===== config.mk =====
export PLATFORM = asap7
export DESIGN_NAME = direction_input
export DESIGN_NICKNAME = d
export VERILOG_FILES = /design/src/rtl/direction_pkg.sv /design/src/rtl/debounce_bit.sv /design/src/rtl/direction_input.sv
export SDC_FILE = /design/constraint.sdc
export NUM_CORES = 1
export LEC_CHECK = 0
export ABC_AREA = 1
export BUFFER_PORTS_ARGS = -buffer_cell BUFx2_ASAP7_75t_R
export CORE_MARGIN = 1.5
export CORE_UTILIZATION = 35
export CORNER = BC
export CTS_BUF_LIST = BUFx8_ASAP7_75t_R
export DETAILED_ROUTE_END_ITERATION = 10
export HOLD_SLACK_MARGIN = 10.0
export PLACE_DENSITY_LB_ADDON = 0.3
export SYNTH_ARGS = -nofsm -noshare
export SYNTH_HDL_FRONTEND = slang
export SYNTH_HIERARCHICAL = 1
export SYNTH_MINIMUM_KEEP_SIZE = 0
export SYNTH_SLANG_ARGS = --single-unit

===== constraint.sdc =====
# times in ps, capacitances in fF
create_clock -name clk -period 140 [get_ports clk]
set_input_delay 28 -clock clk [delete_from_list [all_inputs] [get_ports clk]]
set_output_delay 28 -clock clk [all_outputs]
set_load 2 [all_outputs]

===== src/rtl/direction_pkg.sv =====
// Shared constants for the direction-button conditioner: bit positions,
// vector width and the move FSM state encoding.
package direction_pkg;

  localparam int DIR_WIDTH = 4;

  localparam int DIR_N = 3;
  localparam int DIR_S = 2;
  localparam int DIR_E = 1;
  localparam int DIR_W = 0;

  typedef logic [DIR_WIDTH-1:0] dir_vec_t;

  typedef enum logic [1:0] {
    IDLE     = 2'd0,
    FIRE     = 2'd1,
    WAIT_REL = 2'd2
  } state_e;

endpackage


===== src/rtl/debounce_bit.sv =====
// One button: two-flop synchroniser followed by a saturating debounce counter
// that flips the stable level only after DEBOUNCE_CYCLES disagreeing samples.
module debounce_bit #(
  parameter int DEBOUNCE_CYCLES = 4,
  parameter int CNT_W           = 8
) (
  input  logic clk_i,
  input  logic rst_ni,
  input  logic btn_i,
  output logic stable_o
);

  localparam logic [CNT_W-1:0] CNT_MAX = CNT_W'(DEBOUNCE_CYCLES - 1);

  logic             sync1_q, sync2_q;
  logic [CNT_W-1:0] cnt_q, cnt_d;
  logic             stable_q, stable_d;

  // A sample that agrees with the stable level throws away any partial count,
  // so a bounce shorter than the window never reaches the flip.
  always_comb begin
    cnt_d    = cnt_q;
    stable_d = stable_q;
    if (sync2_q == stable_q) begin
      cnt_d = '0;
    end else if (cnt_q == CNT_MAX) begin
      stable_d = sync2_q;
      cnt_d    = '0;
    end else begin
      cnt_d = cnt_q + CNT_W'(1);
    end
  end

  always_ff @(posedge clk_i) begin
    if (!rst_ni) begin
      sync1_q  <= 1'b0;
      sync2_q  <= 1'b0;
      cnt_q    <= '0;
      stable_q <= 1'b0;
    end else begin
      sync1_q  <= btn_i;
      sync2_q  <= sync1_q;
      cnt_q    <= cnt_d;
      stable_q <= stable_d;
    end
  end

  assign stable_o = stable_q;

endmodule


===== src/rtl/direction_input.sv =====
// Debounces four direction buttons and turns each clean single press into a
// one-cycle one-hot move pulse; chords are flagged via multi_err instead.
module direction_input
  import direction_pkg::*;
#(
  parameter int DEBOUNCE_CYCLES = 4,
  parameter int CNT_W           = 8
) (
  input  logic clk,
  input  logic reset,
  input  logic btn_n,
  input  logic btn_s,
  input  logic btn_e,
  input  logic btn_w,
  output logic n,
  output logic s,
  output logic e,
  output logic w,
  output logic multi_err,
  output logic busy
);

  dir_vec_t btn_raw;
  dir_vec_t stable;

  assign btn_raw[DIR_N] = btn_n;
  assign btn_raw[DIR_S] = btn_s;
  assign btn_raw[DIR_E] = btn_e;
  assign btn_raw[DIR_W] = btn_w;

  for (genvar i = 0; i < DIR_WIDTH; i++) begin : g_db
    debounce_bit #(
      .DEBOUNCE_CYCLES (DEBOUNCE_CYCLES),
      .CNT_W           (CNT_W)
    ) u_db (
      .clk_i    (clk),
      .rst_ni   (reset),
      .btn_i    (btn_raw[i]),
      .stable_o (stable[i])
    );
  end

  state_e   state_q;
  dir_vec_t dir_q;
  logic     err_q;

  // Outputs default low every cycle so a pulse can only live for the single
  // IDLE->FIRE / IDLE->WAIT_REL transition that set it.
  always_ff @(posedge clk) begin
    if (!reset) begin
      state_q <= IDLE;
      dir_q   <= '0;
      err_q   <= 1'b0;
    end else begin
      dir_q <= '0;
      err_q <= 1'b0;
      case (state_q)
        IDLE: begin
          if (stable != '0) begin
            if ($onehot(stable)) begin
              state_q <= FIRE;
              dir_q   <= stable;
            end else begin
              state_q <= WAIT_REL;
              err_q   <= 1'b1;
            end
          end
        end
        FIRE:     state_q <= WAIT_REL;
        WAIT_REL: if (stable == '0) state_q <= IDLE;
        default:  state_q <= IDLE;
      endcase
    end
  end

  assign n         = dir_q[DIR_N];
  assign s         = dir_q[DIR_S];
  assign e         = dir_q[DIR_E];
  assign w         = dir_q[DIR_W];
  assign multi_err = err_q;
  assign busy      = (state_q != IDLE);

endmodule


* Word level (Yosys, flattened, before mapping)
Index checks and enable logic that the tools add are counted.
Word-level totals: bits in registers 51, latch bits 0, bits in writable memories 0, memory bits (read-only) 0, input bits 6, output and inout bits 6, word-level logic and storage cells 64, memories kept 0
Cells by class: add/subtract/negate cells 7, multiply operators 0, div/mod/pow operators 0, order comparisons 0, equality and inequality tests 13, shift operators 0, muxes and demuxes 5, bitwise gates (word level) 5, reductions and logical operators 15
Operators with widths (number):
- adder 8 x 1 -> 8 bit, second input constant | 4
- equality test 8 x 2 -> 1 bit, second input constant | 4
- OR reduction 3 bit | 4
- AND reduction 2 bit | 5
- 2-to-1 mux 2 bit | 3
- case mux 2 bit (3 select lines) | 1
- NOT 1 bit | 5
- adder 1 x 1 -> 2 bit | 2
- equality test 1 bit | 4
- zero test 4 bit | 1
- != test 2 bit, second input constant | 2
- AND reduction 4 bit | 1
- nonzero test 4 bit | 1
- adder 2 x 2 -> 3 bit | 1
- equality test 3 x 1 -> 1 bit, second input constant | 1
- AND reduction 3 bit | 1
- equality test 2 x 1 -> 1 bit, second input constant | 1
- equality test 2 bit, second input constant | 1
- zero test 2 bit | 1
- nonzero test 2 bit | 1
- 2-to-1 mux 1 bit | 1

* Longest topological paths before layout
Gate-level depths: netlist of the first run.
depth after elaboration 6, mapped depth 6, depth with buffers taken out 6

* Hierarchy
The synthesis of the first run kept the hierarchy.
Modules (own cells, without submodules):
- debounce_bit | times used 4, cells an instance 65, area an instance 8.281 um2, sequential area each 3.208 um2
- direction_input | times used 1, cells an instance 35, area an instance 4.461 um2, sequential area each 2.041 um2

* Worst setup path after synthesis of the first run
OpenSTA, ideal clock, no wires.
path kind flip-flop to flip-flop, start point register g_db[3].u_db.stable_q, end point register dir_q[1], library setup time 15.0 ps, arrival time 126.6 ps, required time 125.0 ps, setup slack -1.6 ps, stages on the path, launching flop included 7, buffers on the path 0, period minus slack after synthesis 141.6 ps, path through DFFHQNx1 -> INVx1 -> NOR2x1 -> NAND2x1 -> NAND2x1 -> NOR2x2 -> AND2x2
On the way: cells in the longest elaborated chain, start to end 4, elaborated cells between the ends (all ways) 5, those cells by class 2 x add/sub; 1 x eq/ne; 2 x reduce/logical
RTL lines:
- start: declaration | line debounce_bit.sv:17 | logic stable_q, stable_d;
- start signal: assignment | line debounce_bit.sv:44 | stable_q <= stable_d;
- adder 1 x 1 -> 2 bit (implied by the code) | line direction_input.sv:60 | if ($onehot(stable)) begin
- adder 2 x 2 -> 3 bit (implied by the code) | line direction_input.sv:60
- equality test 3 x 1 -> 1 bit | line direction_input.sv:60
- AND reduction 4 bit (no source line) (*)
- end signal: assignment | line direction_input.sv:62 | dir_q <= stable;
- end: declaration | line direction_input.sv:44 | dir_vec_t dir_q;
Every way passes the cells marked *; elsewhere a longest branch is shown, timed or not. A chain may end at the register's enable or synchronous reset.

* Worst setup path after layout of the first run
start point register g_db[0].u_db.stable_q, end point register g_db[0].u_db.cnt_q[7]
On the way: cells in the longest elaborated chain, start to end 2
RTL lines:
- start: declaration | line debounce_bit.sv:17
- start signal: assignment | line debounce_bit.sv:44
- equality test 1 bit | line debounce_bit.sv:24 | if (sync2_q == stable_q) begin
- OR reduction 3 bit (no source line)
- end signal: assignment | line debounce_bit.sv:43 | cnt_q <= cnt_d;
- end: declaration | line debounce_bit.sv:16 | logic [CNT_W-1:0] cnt_q, cnt_d;
No other way between the ends.

==> results.md, run 1 <==
Power:
- The leakage power is 30.5 nW.
- Of the total power, the share spent switching nets is 0.219.
- The cell-internal power is 0.000746 W.
- The net switching power is 0.000209 W.
- The share of total power dissipated in combinational logic is 0.043.
- Power spread over the standard cell area amounts to 20800 nW/µm².
- Of the total power, the clock network draws 0.373.
- The share of power burned in registers is 0.583.
- Total power for the finished layout comes to 0.000955 W.
- VDD sags by at most 8.90 mV.

STA:
- The count of endpoints failing hold in the final timing report was 0.
- Setup violations remaining at the end of the flow were counted as 0.
- The post-layout minimum cycle time is 140 ps.
- Measured against its own limit, the worst slew margin works out to 0.809.
- The actual slew at the worst max-slew pin is 61.0 ps.
- The setup clock skew after layout is 1.81 ps.
- The number of pins exceeding their max-slew limit in the final report was 0.
- Setup repair after global routing could not meet its margin everywhere.
- Hold is met by 12.1 ps.
- Derived from the worst setup path, the maximum achievable clock frequency is 7150 MHz.
- The ratio of final minimum period to clock period is 0.999.

Critical path:
- The reg-to-reg critical path startpoint is g_db[0].u_db/stable_o.
- The class of the most critical setup path is register to register.
- The required time of the critical path is 166 ps.
- Of all nets on the critical path, the largest fanout is 7.
- The kind of capture point of the worst setup path is a register.
- The depth of the worst register-to-register path is 4.
- The register-to-register path setup slack is 0.2 ps.
- The most critical setup path has its startpoint at g_db[0].u_db/stable_o.
- The startpoint class of the critical path is a register.
- The arrival time reported for the critical path endpoint is 166 ps.
- The endpoint identified for the worst register-to-register timing path is g_db[0].u_db/cnt_q[7].

Cells and area:
- The filler cells instantiated in the layout total 534.
- The post-route cell area is 45.8 µm².
- The share of final-layout standard cells stronger than drive strength 1 is 0.313.
- The repair_antennas step left the layout with diodes totalling 0.
- The signed area change from the synthesized netlist to the final layout is 21.9%.
- The total number of nets in the final design is 363.

Drt:
- The post-route M2 wirelength is 222 µm.
- Using the TritonRoute via totals, the vias-per-cell ratio works out to 4.91.
- The number of routed nets with antenna violations is 0.
- The post-detailed-routing wire length is 460 µm.
- After detailed routing, the number of remaining DRC violations is 0.
- Wire segments on M3 add up to 213 µm in the final route.
- The amount of wire on M4 after detailed routing is 13 µm.
- The DRC violation total after the first TritonRoute iteration is 37.
- The first-pass iteration count of the detailed router is 3.
- The number of vias after detailed routing is 2119.
- The final routed wire length divided by cell count is 1.06 µm.

Synthesis:
- The synthesized cell area is 37.6 µm².
- For this run, the register share of the synthesized area comes to 0.396.
- The top-area cell type share of the netlist area is 0.396.
- The number of synthesized register bits is 51.
- By area the synthesized netlist is led by DFFHQNx1 40%, NOR2x1 14%, NAND2x1 10%, OAI21x1 6.2%, INVx1 5.6%.
- The synthesized area divided by synthesized cell count is 0.127 µm².
- The count of distinct cell types in the synthesized netlist is 15.
- The synthesized instance count is 295.
- The post-synthesis cell type with the largest combined area is DFFHQNx1.
- The synthesized netlist net count is 301.
- The yosys synthesis warning count is 36.

Die:
- The boundary pin count is 12.
- For this configuration, the core starts out at a cell density of 0.365.
- The initialized floorplan defines 37 standard-cell rows.
- The width of the die is 13.4 µm.
- The core area is 103 µm².
- In this run the vertical extent of the chip is 13.4 µm.
- The overall die area is 179 µm².

Min path:
- The destination of the worst hold path is g_db[2].u_db/stable_o.
- Counting instances, the worst hold path has a depth of 3.
- The path class of the tightest hold or removal check is input pin to register.
- The launch instance of the worst min-delay path is reset.

Clock network:
- The H-tree depth is 2.
- The later pin in the worst-skew pair is clocked with a latency of 37 ps.
- The maximum buffer depth of the clock tree is 2.
- The number of buffers created by CTS is 5.
- The root buffer cell is BUFx8.
- For this design, the sink count on the clock tree is 51.
- Clock-pin slew was measured on the worst setup and hold paths at 14 ps.
- TritonCTS built the clock tree.

Global routing:
- Entering global routing, the biggest net connects 16 pins.
- The first global-routing pass estimated 861 µm of wire.
- Across every metal layer, demand over resource in global routing totals 0.0351.
- Global routing finished with a remaining overflow of 0.
- The number of global-route vias before repair is 2063.

Place:
- Routability-driven placement finished with a final weighted congestion of 0.474.
- The placed standard-cell area is 43.1 µm².
- Input and output buffers added on the ports amount to 11.
- Summed over all nets, the half-perimeter wirelength after detailed placement is 365 µm.

Run status:
- The flow ran to the end, and the final reports show no timing, DRC or antenna violations.

Job:
- The number of violations of the max-capacitance limit is 0.
-- cells by family (layout without fill, tap and decap cells) --
group,count (synthesis),after routing,share of synthesized area
compound gates,36,36,0.112
buf+inv,52,115,0.0652
simple gates,140,140,0.358
xor+xnor,16,16,0.0683
flops,51,51,0.396
-- cell usage in the layout, fill, tap and decap left out, drive strengths merged --
master / instances
NOR2: 65
BUF: 64
DFFHQN: 51
INV: 51
NAND2: 50
OAI21: 20
AOI21: 15
AND2: 12
XOR2: 12
NAND3: 8
AND3: 5
XNOR2: 4
AOI22: 1
-- how the worst max path moves through the flow --
stage	end	cells past startpoint
after detailed placement	dir_q[1]	6
after floorplan	dir_q[1]	6
after global placement	dir_q[2]	6
after global routing	g_db[3].u_db/cnt_q[7]	4
final	g_db[0].u_db/cnt_q[7]	4
after CTS	g_db[3].u_db/cnt_q[6]	4
-- final cells by class --
cell class	instances	area, µm²	area share
Multi-Input combinational cell	192	20.4	0.446
Sequential cell	51	14.9	0.325
Timing Repair Buffer	59	5.13	0.112
Inverter	48	2.16	0.0471
Tap cell	74	2.16	0.0471
Clock buffer	5	0.875	0.0191
Clock inverter	3	0.190	0.00414
-- repair_timing --
action,4_1_cts,5_1_grt
gates resized for setup,0,6
hold buffers,4,0
hold endpoints to repair,4,0
pin swaps,6,16
endpoints found under the setup margin,13,23
setup buffers,5,7
-- routing by layer --
layer | global-route usage | part of all wire
M2 | 0.0849 | 0.48
M3 | 0.0656 | 0.46
M4 | 0.00932 | 0.028
M5 | 0.0112 | 0.024
M6 | 0 | 0
M7 | 0 | 0
-- cell usage after synthesis --
| master | number |
|---|---|
| AND2x2 | 12 |
| AND3x1 | 5 |
| AOI21x1 | 15 |
| AOI22x1 | 1 |
| BUFx3 | 4 |
| DFFHQNx1 | 51 |
| INVx1 | 48 |
| NAND2x1 | 45 |
| NAND2x2 | 5 |
| NAND3x1 | 8 |
| NOR2x1 | 59 |
| NOR2x2 | 6 |
| OAI21x1 | 20 |
| XNOR2x2 | 4 |
| XOR2x2 | 12 |
-- worst max-delay path: stages (launching register included) --
cell,delay (ps)
DFFHQNx1,46
XNOR2x2,28
NOR2x1,11
OAI21x1,27
AOI21x1,15
-- power by group through the flow --
stage               clock (W)  combinational [W]  sequential, W
floorplan                   0          0.0000217       0.000575
global placement            0          0.0000364       0.000575
detailed placement          0          0.0000365       0.000575
CTS                  0.000367          0.0000400       0.000557
global route         0.000379          0.0000438       0.000557
finish               0.000357          0.0000414       0.000557
-- metrics by stage --
| step | cells | worst slack [ps] | setup TNS [ps] | util |
|---|---|---|---|---|
| after global routing | 432 | -7.40 | -60.0 | 0.445 |
| final | 432 | 0.178 | 0 | 0.445 |
| after global placement | 408 | -3.20 | -12.8 | 0.419 |
| after detailed placement | 408 | -5.78 | -23.3 | 0.419 |
| after floorplan | 295 | 1.02 | 0 | - |
| after CTS | 425 | -0.427 | -0.962 | 0.436 |
-- flip-flops by register name, summed over array words and instances, names as in the netlist --
signal	count
dir_q	4
g_db.u_db/sync2_q	4
multi_err	1
g_db.u_db/stable_o	4
g_db.u_db/cnt_q	32
g_db.u_db/sync1_q	4
state_q	2
Note: power is estimated with default switching activity, not from simulation.
==> inputs of run 2 (changes only) <==
--- a/config.mk
+++ b/config.mk
@@ -7,7 +7,7 @@
 export LEC_CHECK = 0
 export ABC_AREA = 1
 export BUFFER_PORTS_ARGS = -buffer_cell BUFx2_ASAP7_75t_R
-export CORE_MARGIN = 1.5
+export CORE_MARGIN = 0.5
 export CORE_UTILIZATION = 35
 export CORNER = BC
 export CTS_BUF_LIST = BUFx8_ASAP7_75t_R
@@ -16,6 +16,4 @@
 export PLACE_DENSITY_LB_ADDON = 0.3
 export SYNTH_ARGS = -nofsm -noshare
 export SYNTH_HDL_FRONTEND = slang
-export SYNTH_HIERARCHICAL = 1
-export SYNTH_MINIMUM_KEEP_SIZE = 0
 export SYNTH_SLANG_ARGS = --single-unit
==> run 2 against run 1 <==
The run now ends with negative setup slack unresolved. Critical path depth down 1. Hold slack better by 0.22 ps. Register-to-register slack better by 4 ps. Design area is 6.6% lower. Area after synthesis fell by 4.5%. Combinational power fell by 15%. Wire length is 13% lower. Synthesized cell count shrank 12%. Total power is 0.71% higher. Utilization down 1.8 points. Clock power is 3% higher. Clock skew barely moved. Critical endpoint is now busy. Largest power group unchanged. Highest routed layer unchanged.
==> results.md, run 2 <==
Cells and area:
- Ranked by flip-flop count, first place goes to g_db.u_db.cnt_q.
- The library cell used most frequently in the layout, excluding fill and tap cells, is DFFHQNx1.
- The sequential cells in the finished layout cover a total of 14.9 µm².
- The flip-flop count of the largest register, all copies and words added is 32.
- After filler insertion, the fill cell instance count of the layout stands at 497.
- The share of final-layout standard cells stronger than drive strength 1 is 0.390.
- The antenna cell count is 0.
- In the layout the commonest cells are 49 x DFFHQNx1, 46 x NOR2x1, 37 x INVx1, 30 x BUFx3.
- In the final design database the tool counted 316 nets.
- Summing all non-filler instances in the final layout gives an area of 42.8 µm².
- The multi-input combinational cells in the finished layout cover a total of 19.1 µm².
- The signed area change from the synthesized netlist to the final layout is 19.2%.

Global routing:
- Global routing finished with a remaining overflow of 0.
- The global-route wire length before repair is 727 µm.
- Entering global routing, the biggest net connects 15 pins.
- The global-route total usage across every layer is 0.0457.
- The number of global-route vias before repair is 1856.

Drt:
- The amount of wire on M4 after detailed routing is 16 µm.
- Across all layers, the routed design uses 1888 vias.
- Before antenna repair, the detailed router went through 2 iterations.
- In the routed design, unresolved DRC markers number 0.
- Summed over all nets, wire length on M3 after detailed routing comes to 184 µm.
- The uppermost layer routed is M5.
- In the routed layout, each cell is associated on average with a via count of 4.92.
- In this run the remaining antenna-violating nets after routing total 0.
- Dividing the detail-routed wire length by the instance count gives 1.04 µm.
- After detailed routing, the wire length on M2 is 188 µm.
- Summed over all layers, the routed wires come to 399 µm.
- The DRC violation total after the first TritonRoute iteration is 33.

Synthesis:
- The xor-xnor portion of the synthesized cell area is 0.0983.
- Among all cell types in the netlist, the one instantiated most often is DFFHQNx1.
- Of the synthesized area, sequential elements account for 0.414.
- The synthesized netlist net count is 267.
- Of all cell types, the one taking the most synthesized area is DFFHQNx1.
- The cell count after synthesis came out at 261.
- After synthesis, the cell types taking the most area are DFFHQNx1 41%, NOR2x1 11%, XOR2x2 5.8%, AND2x2 4.6%, NAND2x1 4.6%.
- After synthesis, the share of flip-flops with an asynchronous set or reset is 0.
- After synthesis, the netlist uses 23 different library cells.
- The predominant post-synthesis flop cell is DFFHQNx1.
- Ranked by instance count, the synthesized netlist is headed by 51 x DFFHQNx1, 46 x NOR2x1, 37 x INVx1.
- The share of the synthesized area in compound gates (AO/OA/AOI/OAI) is 0.0812.
- The simple logic cell fraction of the synthesized area is 0.344.
- After synthesis, the largest family of logic cells by area is simple AND/OR/NAND/NOR gates.
- The share of synthesized cell area in full adder, half adder and majority cells is 0.
- The synthesized cell area is 35.9 µm².
- The number of synthesized register bits is 51.
- The yosys synthesis warning count is 1.
- The top-area cell type share of the netlist area is 0.414.
- A synthesized cell averages 0.138 µm².

Critical path:
- The class of the most critical setup path is register to primary output.
- The kind of capture point of the worst setup path is a primary output.
- At the worst endpoint, the required time is 112 ps.
- The highest fanout seen on the critical path is 3.
- Data on the critical path arrives at its endpoint at 116 ps.
- The register-to-register path setup slack is 4 ps.
- STA classifies the critical path startpoint as a register.

Place:
- After legalization and detailed placement, the total HPWL measured 312 µm.
- At the placement stage, the worst setup path has a slack of -1.56 ps.
- The global placer's final weighted congestion is 0.508.
- The count of port buffers added during placement is 11.
- Once placement finished, the instance area stood at 41.0 µm².

Die:
- The width of the die is 11.1 µm.
- 12 I/O pins were placed.
- The die height is 11.1 µm.
- The region available for standard cell placement spans 100 µm².
- The starting density of the core is 0.358.
- The overall die area is 124 µm².
- Row generation in the floorplan step produced 37 rows.

STA:
- The final setup violation count is 1.
- The fmax is 6950 MHz.
- Setup repair after global routing could not meet its margin everywhere.
- The headroom to the max-slew limit is 0.876.
- Setup slack on the critical path of the routed design comes to -3.86 ps.
- For the pin with the worst max-slew slack, the measured transition is 39.6 ps.
- The number of pins exceeding their max-slew limit in the final report is 0.
- Final hold analysis gives a worst-case slack of 12.3 ps.
- The count of endpoints failing hold in the final timing report is 0.
- The post-layout minimum cycle time is 144 ps.
- Of the available clock period, the critical path in the final layout requires 1.03.
- On the final layout, the worst clock skew is 1.84 ps.

Clock network:
- The H-tree depth is 2.
- TritonCTS created 5 clock buffers.
- The root buffer cell chosen for the clock tree is BUFx8.
- The insertion delay of the later-clocked pin in the worst-skew pair is 37 ps.
- The count of clock tree sinks is 51.
- The TritonCTS clock tree is built.
- The maximum buffer depth of the clock tree is 2.
- The clock-pin transition on the worst setup and hold timing paths is 13 ps.

Power:
- For this design the static power due to leakage is 28.9 nW.
- The ratio of total power to cell area is 22500 nW/µm².
- The worst-case IR drop observed on VDD is 6.41 mV.

Job:
- The number of violations of the max-capacitance limit is 0.

Run status:
- The checks that failed: negative setup slack.
- The run finished, with violations left.

Min path:
- The worst hold path belongs to the class input pin to register.
run 2: cell types whose count changed after synthesis, moves of 3 or more:
cell	previous run	this run
OAI21x1	20	13
INVx1	48	37
AO21x1	0	3
AND2x2	12	19
NOR3x1	0	3
NAND2x1	45	19
BUFx3	4	0
XNOR2x2	4	9
NOR2x1	59	46
AOI21x1	15	8
NAND2x2	5	11
BUFx6f	0	3
run 2: cells by family (layout without fill, tap and decap cells):
group,Yosys count,after routing
xor+xnor,22,22
compound gates,26,26
flops,51,51
buf+inv,42,91
simple gates,120,120
run 2: what timing repair did:
item                                   in CTS  in global routing
setup endpoints to repair                   1                 12
setup buffers                               0                  3
gates resized for setup                     1                  4
pin swaps                                   1                  8
hold buffers                                4                  0
endpoints found under the hold margin       4                  0
cloned                                      0                  0
run 2: worst paths after layout:
check | from | end | cells past startpoint
max | state_q[1] | busy | 3
min | reset | state_q[1] | 3
max reg2reg | g_db[2].u_db.cnt_q[0] | g_db[2].u_db.cnt_q[6] | 5
min reg2reg | g_db[0].u_db.sync1_q | g_db[0].u_db.sync2_q | 1
run 2: layout make-up:
cell class              count  share of cell area
clock buffers               6              0.0245
clock inverters             1             0.00136
inverters                  39              0.0416
multi-input cells         168               0.445
flip-flops and latches     51               0.348
well taps                  74              0.0504
repair buffers             45              0.0886
run 2: critical path: stages (launching register included):
cell and delay (ps):
DFFHQNx1 42, AND2x2 18, INVx1 5, BUFx3 13
run 2: where the power goes:
group          switching (W)  internal, W  total [W]
Combinational      0.0000181    0.0000171  0.0000352
Clock               0.000172     0.000197   0.000369
Sequential        0.00000387     0.000554   0.000558
run 2: metal layers:
metal  up-vias  track usage
M2         977        0.108
M4           7       0.0160
M3          25       0.0830
M6           0            0
M5           0       0.0176
M1         879            -
M7           -            0
run 2: metrics by stage:
stage / power (W) / cells / util / TNS (ps)
floorplan: 0.000602 / 261 / - / 0
global placement: 0.000608 / 370 / 0.408 / 0
detailed placement: 0.000609 / 370 / 0.408 / -3.32
CTS: 0.000973 / 381 / 0.422 / -9.64
global route: 0.000989 / 384 / 0.426 / -11.3
finish: 0.000962 / 384 / 0.426 / -3.86
==> inputs of run 3 (changes only) <==
--- a/config.mk
+++ b/config.mk
@@ -16,4 +16,6 @@
 export PLACE_DENSITY_LB_ADDON = 0.3
 export SYNTH_ARGS = -nofsm -noshare
 export SYNTH_HDL_FRONTEND = slang
+export SYNTH_HIERARCHICAL = 1
+export SYNTH_MINIMUM_KEEP_SIZE = 0
 export SYNTH_SLANG_ARGS = --single-unit
==> run 3 against run 2 <==
The flow now finishes without violations. Die area rose by 4.3%. Sequential share of layout area down 2.1 points. Via count rose by 12%. Critical path depth rose by 1. Clock skew about the same. Design area up 6.4%. Register-to-register slack worse by 4 ps. Combinational power rose by 12%. Critical endpoint is now g_db[2].u_db/cnt_q[5]. Largest cell class unchanged. Largest power group unchanged. Highest routed layer unchanged.
==> results.md, run 3 (synthesis gave the netlist of run 1 again) <==
Run status:
- The flow ran to the end, and the final reports show no timing, DRC or antenna violations.

Global routing:
- The maximum number of pins on one net before global-route repair is 17.
- The number of global-route vias before repair is 2135.
- The global route total overflow is 0.
- The first global-routing pass estimated 835 µm of wire.
- The global-route total usage across every layer is 0.0494.

Min path:
- In this run the worst hold path is classified as input pin to register.
- The worst hold path begins at btn_n.
- Along the worst hold path, the cell count comes to 3.
- The destination of the worst hold path is g_db[3].u_db/sync1_q.

Critical path:
- On the critical path, the stage with the largest delay is an instance of DFFHQNx1.
- The buffers plus inverters on the worst setup path is 0.
- The arrival time reported for the critical path endpoint is 166 ps.
- The required time of the critical path is 166 ps.
- The instance count on the critical path is 4.
- The kind of capture point of the worst setup path is a register.
- The highest fanout seen on the critical path is 7.
- The depth of the worst register-to-register path is 4.
- The signal on the critical path passes through XNOR2x2 > NOR2x1 > OAI21x1 > AOI21x1.
- The worst register-to-register path begins at g_db[2].u_db/stable_o.
- On the worst path, the slowest cell contributes a delay of 46 ps.
- The worst register-to-register path ends at g_db[2].u_db/cnt_q[5].
- The class of the most critical setup path is register to register.
- Grouping stages by cell kind, the critical path spends the most delay in flip-flops.
- STA classifies the critical path startpoint as a register.
- The register-to-register path setup slack is 0.1 ps.

Die:
- The total number of placement rows is 38.
- The width of the die is 11.4 µm.
- The die covers 129 µm².
- The boundary pin count is 12.
- The initial utilization of the core area, before any placement, comes to 0.355.
- The core region is 106 µm².
- The floorplan step set the die height to 11.4 µm.

Cells and area:
- In the layout the commonest cells are 56 x NOR2x1, 50 x DFFHQNx1, 46 x INVx1, 45 x NAND2x1, 36 x BUFx3.
- The utilization after layout is 0.430.
- The antenna cell count is 0.
- The flip-flop count of the largest register, all copies and words added is 32.
- The total number of nets in the final design is 357.
- After routing the design area is 45.5 µm².
- The top register by number of flip-flops is g_db.u_db/cnt_q.
- The signed area change from the synthesized netlist to the final layout is 21.1%.
- The most common cell after layout, fill and taps aside is NOR2x1.
- Of the cells placed in the final design, the portion with a size suffix greater than 1 is 0.301.

Power:
- Total power for the finished layout comes to 0.000995 W.
- The leakage power is 30.1 nW.
- Across the VDD grid, the largest voltage drop is 8.99 mV.
- Dividing total power by cell area gives a power density of 21800 nW/µm².

Clock network:
- The root buffer cell is BUFx8.
- Clock-pin slew was measured on the worst setup and hold paths at 14 ps.
- Counting the buffers created by CTS gives 5.
- At the later pin of the worst-skew pair, clock insertion delay measures 37 ps.
- TritonCTS built the clock tree.
- The H-tree depth is 2.
- The count of clock tree sinks is 51.
- The maximum buffer depth of the clock tree is 2.

STA:
- The setup clock skew after layout is 1.85 ps.
- Setup repair after global routing could not meet its margin everywhere.
- In the finished design, the share of the clock period the worst path needs comes to 0.999.
- Adding up every negative setup slack in the final design gives 0 ps.
- The worst setup margin is 0.131 ps.
- The smallest clock period supported by the final layout is computed as 140 ps.
- The headroom to the max-slew limit is 0.806.
- Setup violations remaining at the end of the flow were counted as 0.
- The count of endpoints failing hold in the final timing report came to 0.
- The actual slew at the worst max-slew pin is 62.2 ps.
- The fmax is 7150 MHz.
- The number of pins exceeding their max-slew limit in the final report came to 0.

Place:
- The worst slack at placement is -3.36 ps.
- The placed standard-cell area is 43.3 µm².
- The global placer's final weighted congestion is 0.498.
- The count of port buffers added during placement is 11.
- The half-perimeter wire length of the detailed placement result is 355 µm.

Drt:
- The number of routed nets with antenna violations is 0.
- The detailed router finished its first iteration with 32 violations.
- The post-detailed-routing wire length is 443 µm.
- The final routed wire length divided by cell count is 1.04 µm.
- For this block, the via count after detailed routing is 2123.
- The average vias per placed instance is 4.96.
- The first-pass iteration count of the detailed router is 2.
- The remaining routing DRC violations is 0.

Job:
- The number of violations of the max-capacitance limit is 0.
==> run 3: power by group <==
group	internal (W)	total, W	leakage, nW	switching [W]
Sequential	0.000553	0.000557	8.43	0.00000386
Combinational	0.0000198	0.0000393	20.6	0.0000194
Clock	0.000205	0.000398	1.06	0.000193
==> run 3: timing repair <==
| action | CTS | global route |
|---|---|---|
| hold buffers | 4 | 0 |
| setup endpoints to repair | 9 | 26 |
| setup buffers | 2 | 3 |
| pin swaps | 4 | 10 |
| endpoints found under the hold margin | 4 | 0 |
| resized for setup | 0 | 5 |
==> run 3: worst max-delay path by stage <==
stage	start	to	slack, ps
2_1_floorplan	g_db[0].u_db/stable_o	dir_q[1]	1
3_3_place_gp	g_db[0].u_db/stable_o	dir_q[1]	-1
3_5_place_dp	g_db[0].u_db/stable_o	dir_q[3]	-3
4_1_cts	state_q[0]	busy	0.3
5_1_grt	g_db[2].u_db/stable_o	g_db[2].u_db/cnt_q[7]	-6
6_report	g_db[2].u_db/stable_o	g_db[2].u_db/cnt_q[5]	0.1
==> run 3: cell type report <==
cell class,count,area [µm²]
inverter,48,2.13
clock buffer,6,1.05
tap,76,2.22
multi-input combinational,192,20.4
fill,543,60.3
clock inverter,2,0.190
sequential,51,14.9
timing repair buffer,53,4.61
==> run 3: per-stage QoR <==
step,hold WS [ps],cells
global placement,32.5,411
global route,13.6,428
finish,13.4,428
CTS,12.8,425
detailed placement,32.8,411
floorplan,27.1,295
==> run 3: worst register-to-register path: cells and delay by family, from the launching register on <==
family	cells	stage delay (ps)
AOI/OAI and AO/OA	2	44
xor gates and xnor gates	1	28
DFF	1	46
and+or+nand+nor	1	11
==> run 3: routing by layer <==
layer	up-vias	wire length, µm	global-route usage
M7	-	0	0
M6	0	0	0
M5	0	9	0.0149
M4	7	17	0.0128
M3	34	211	0.0956
M2	1088	205	0.118
M1	994	-	-
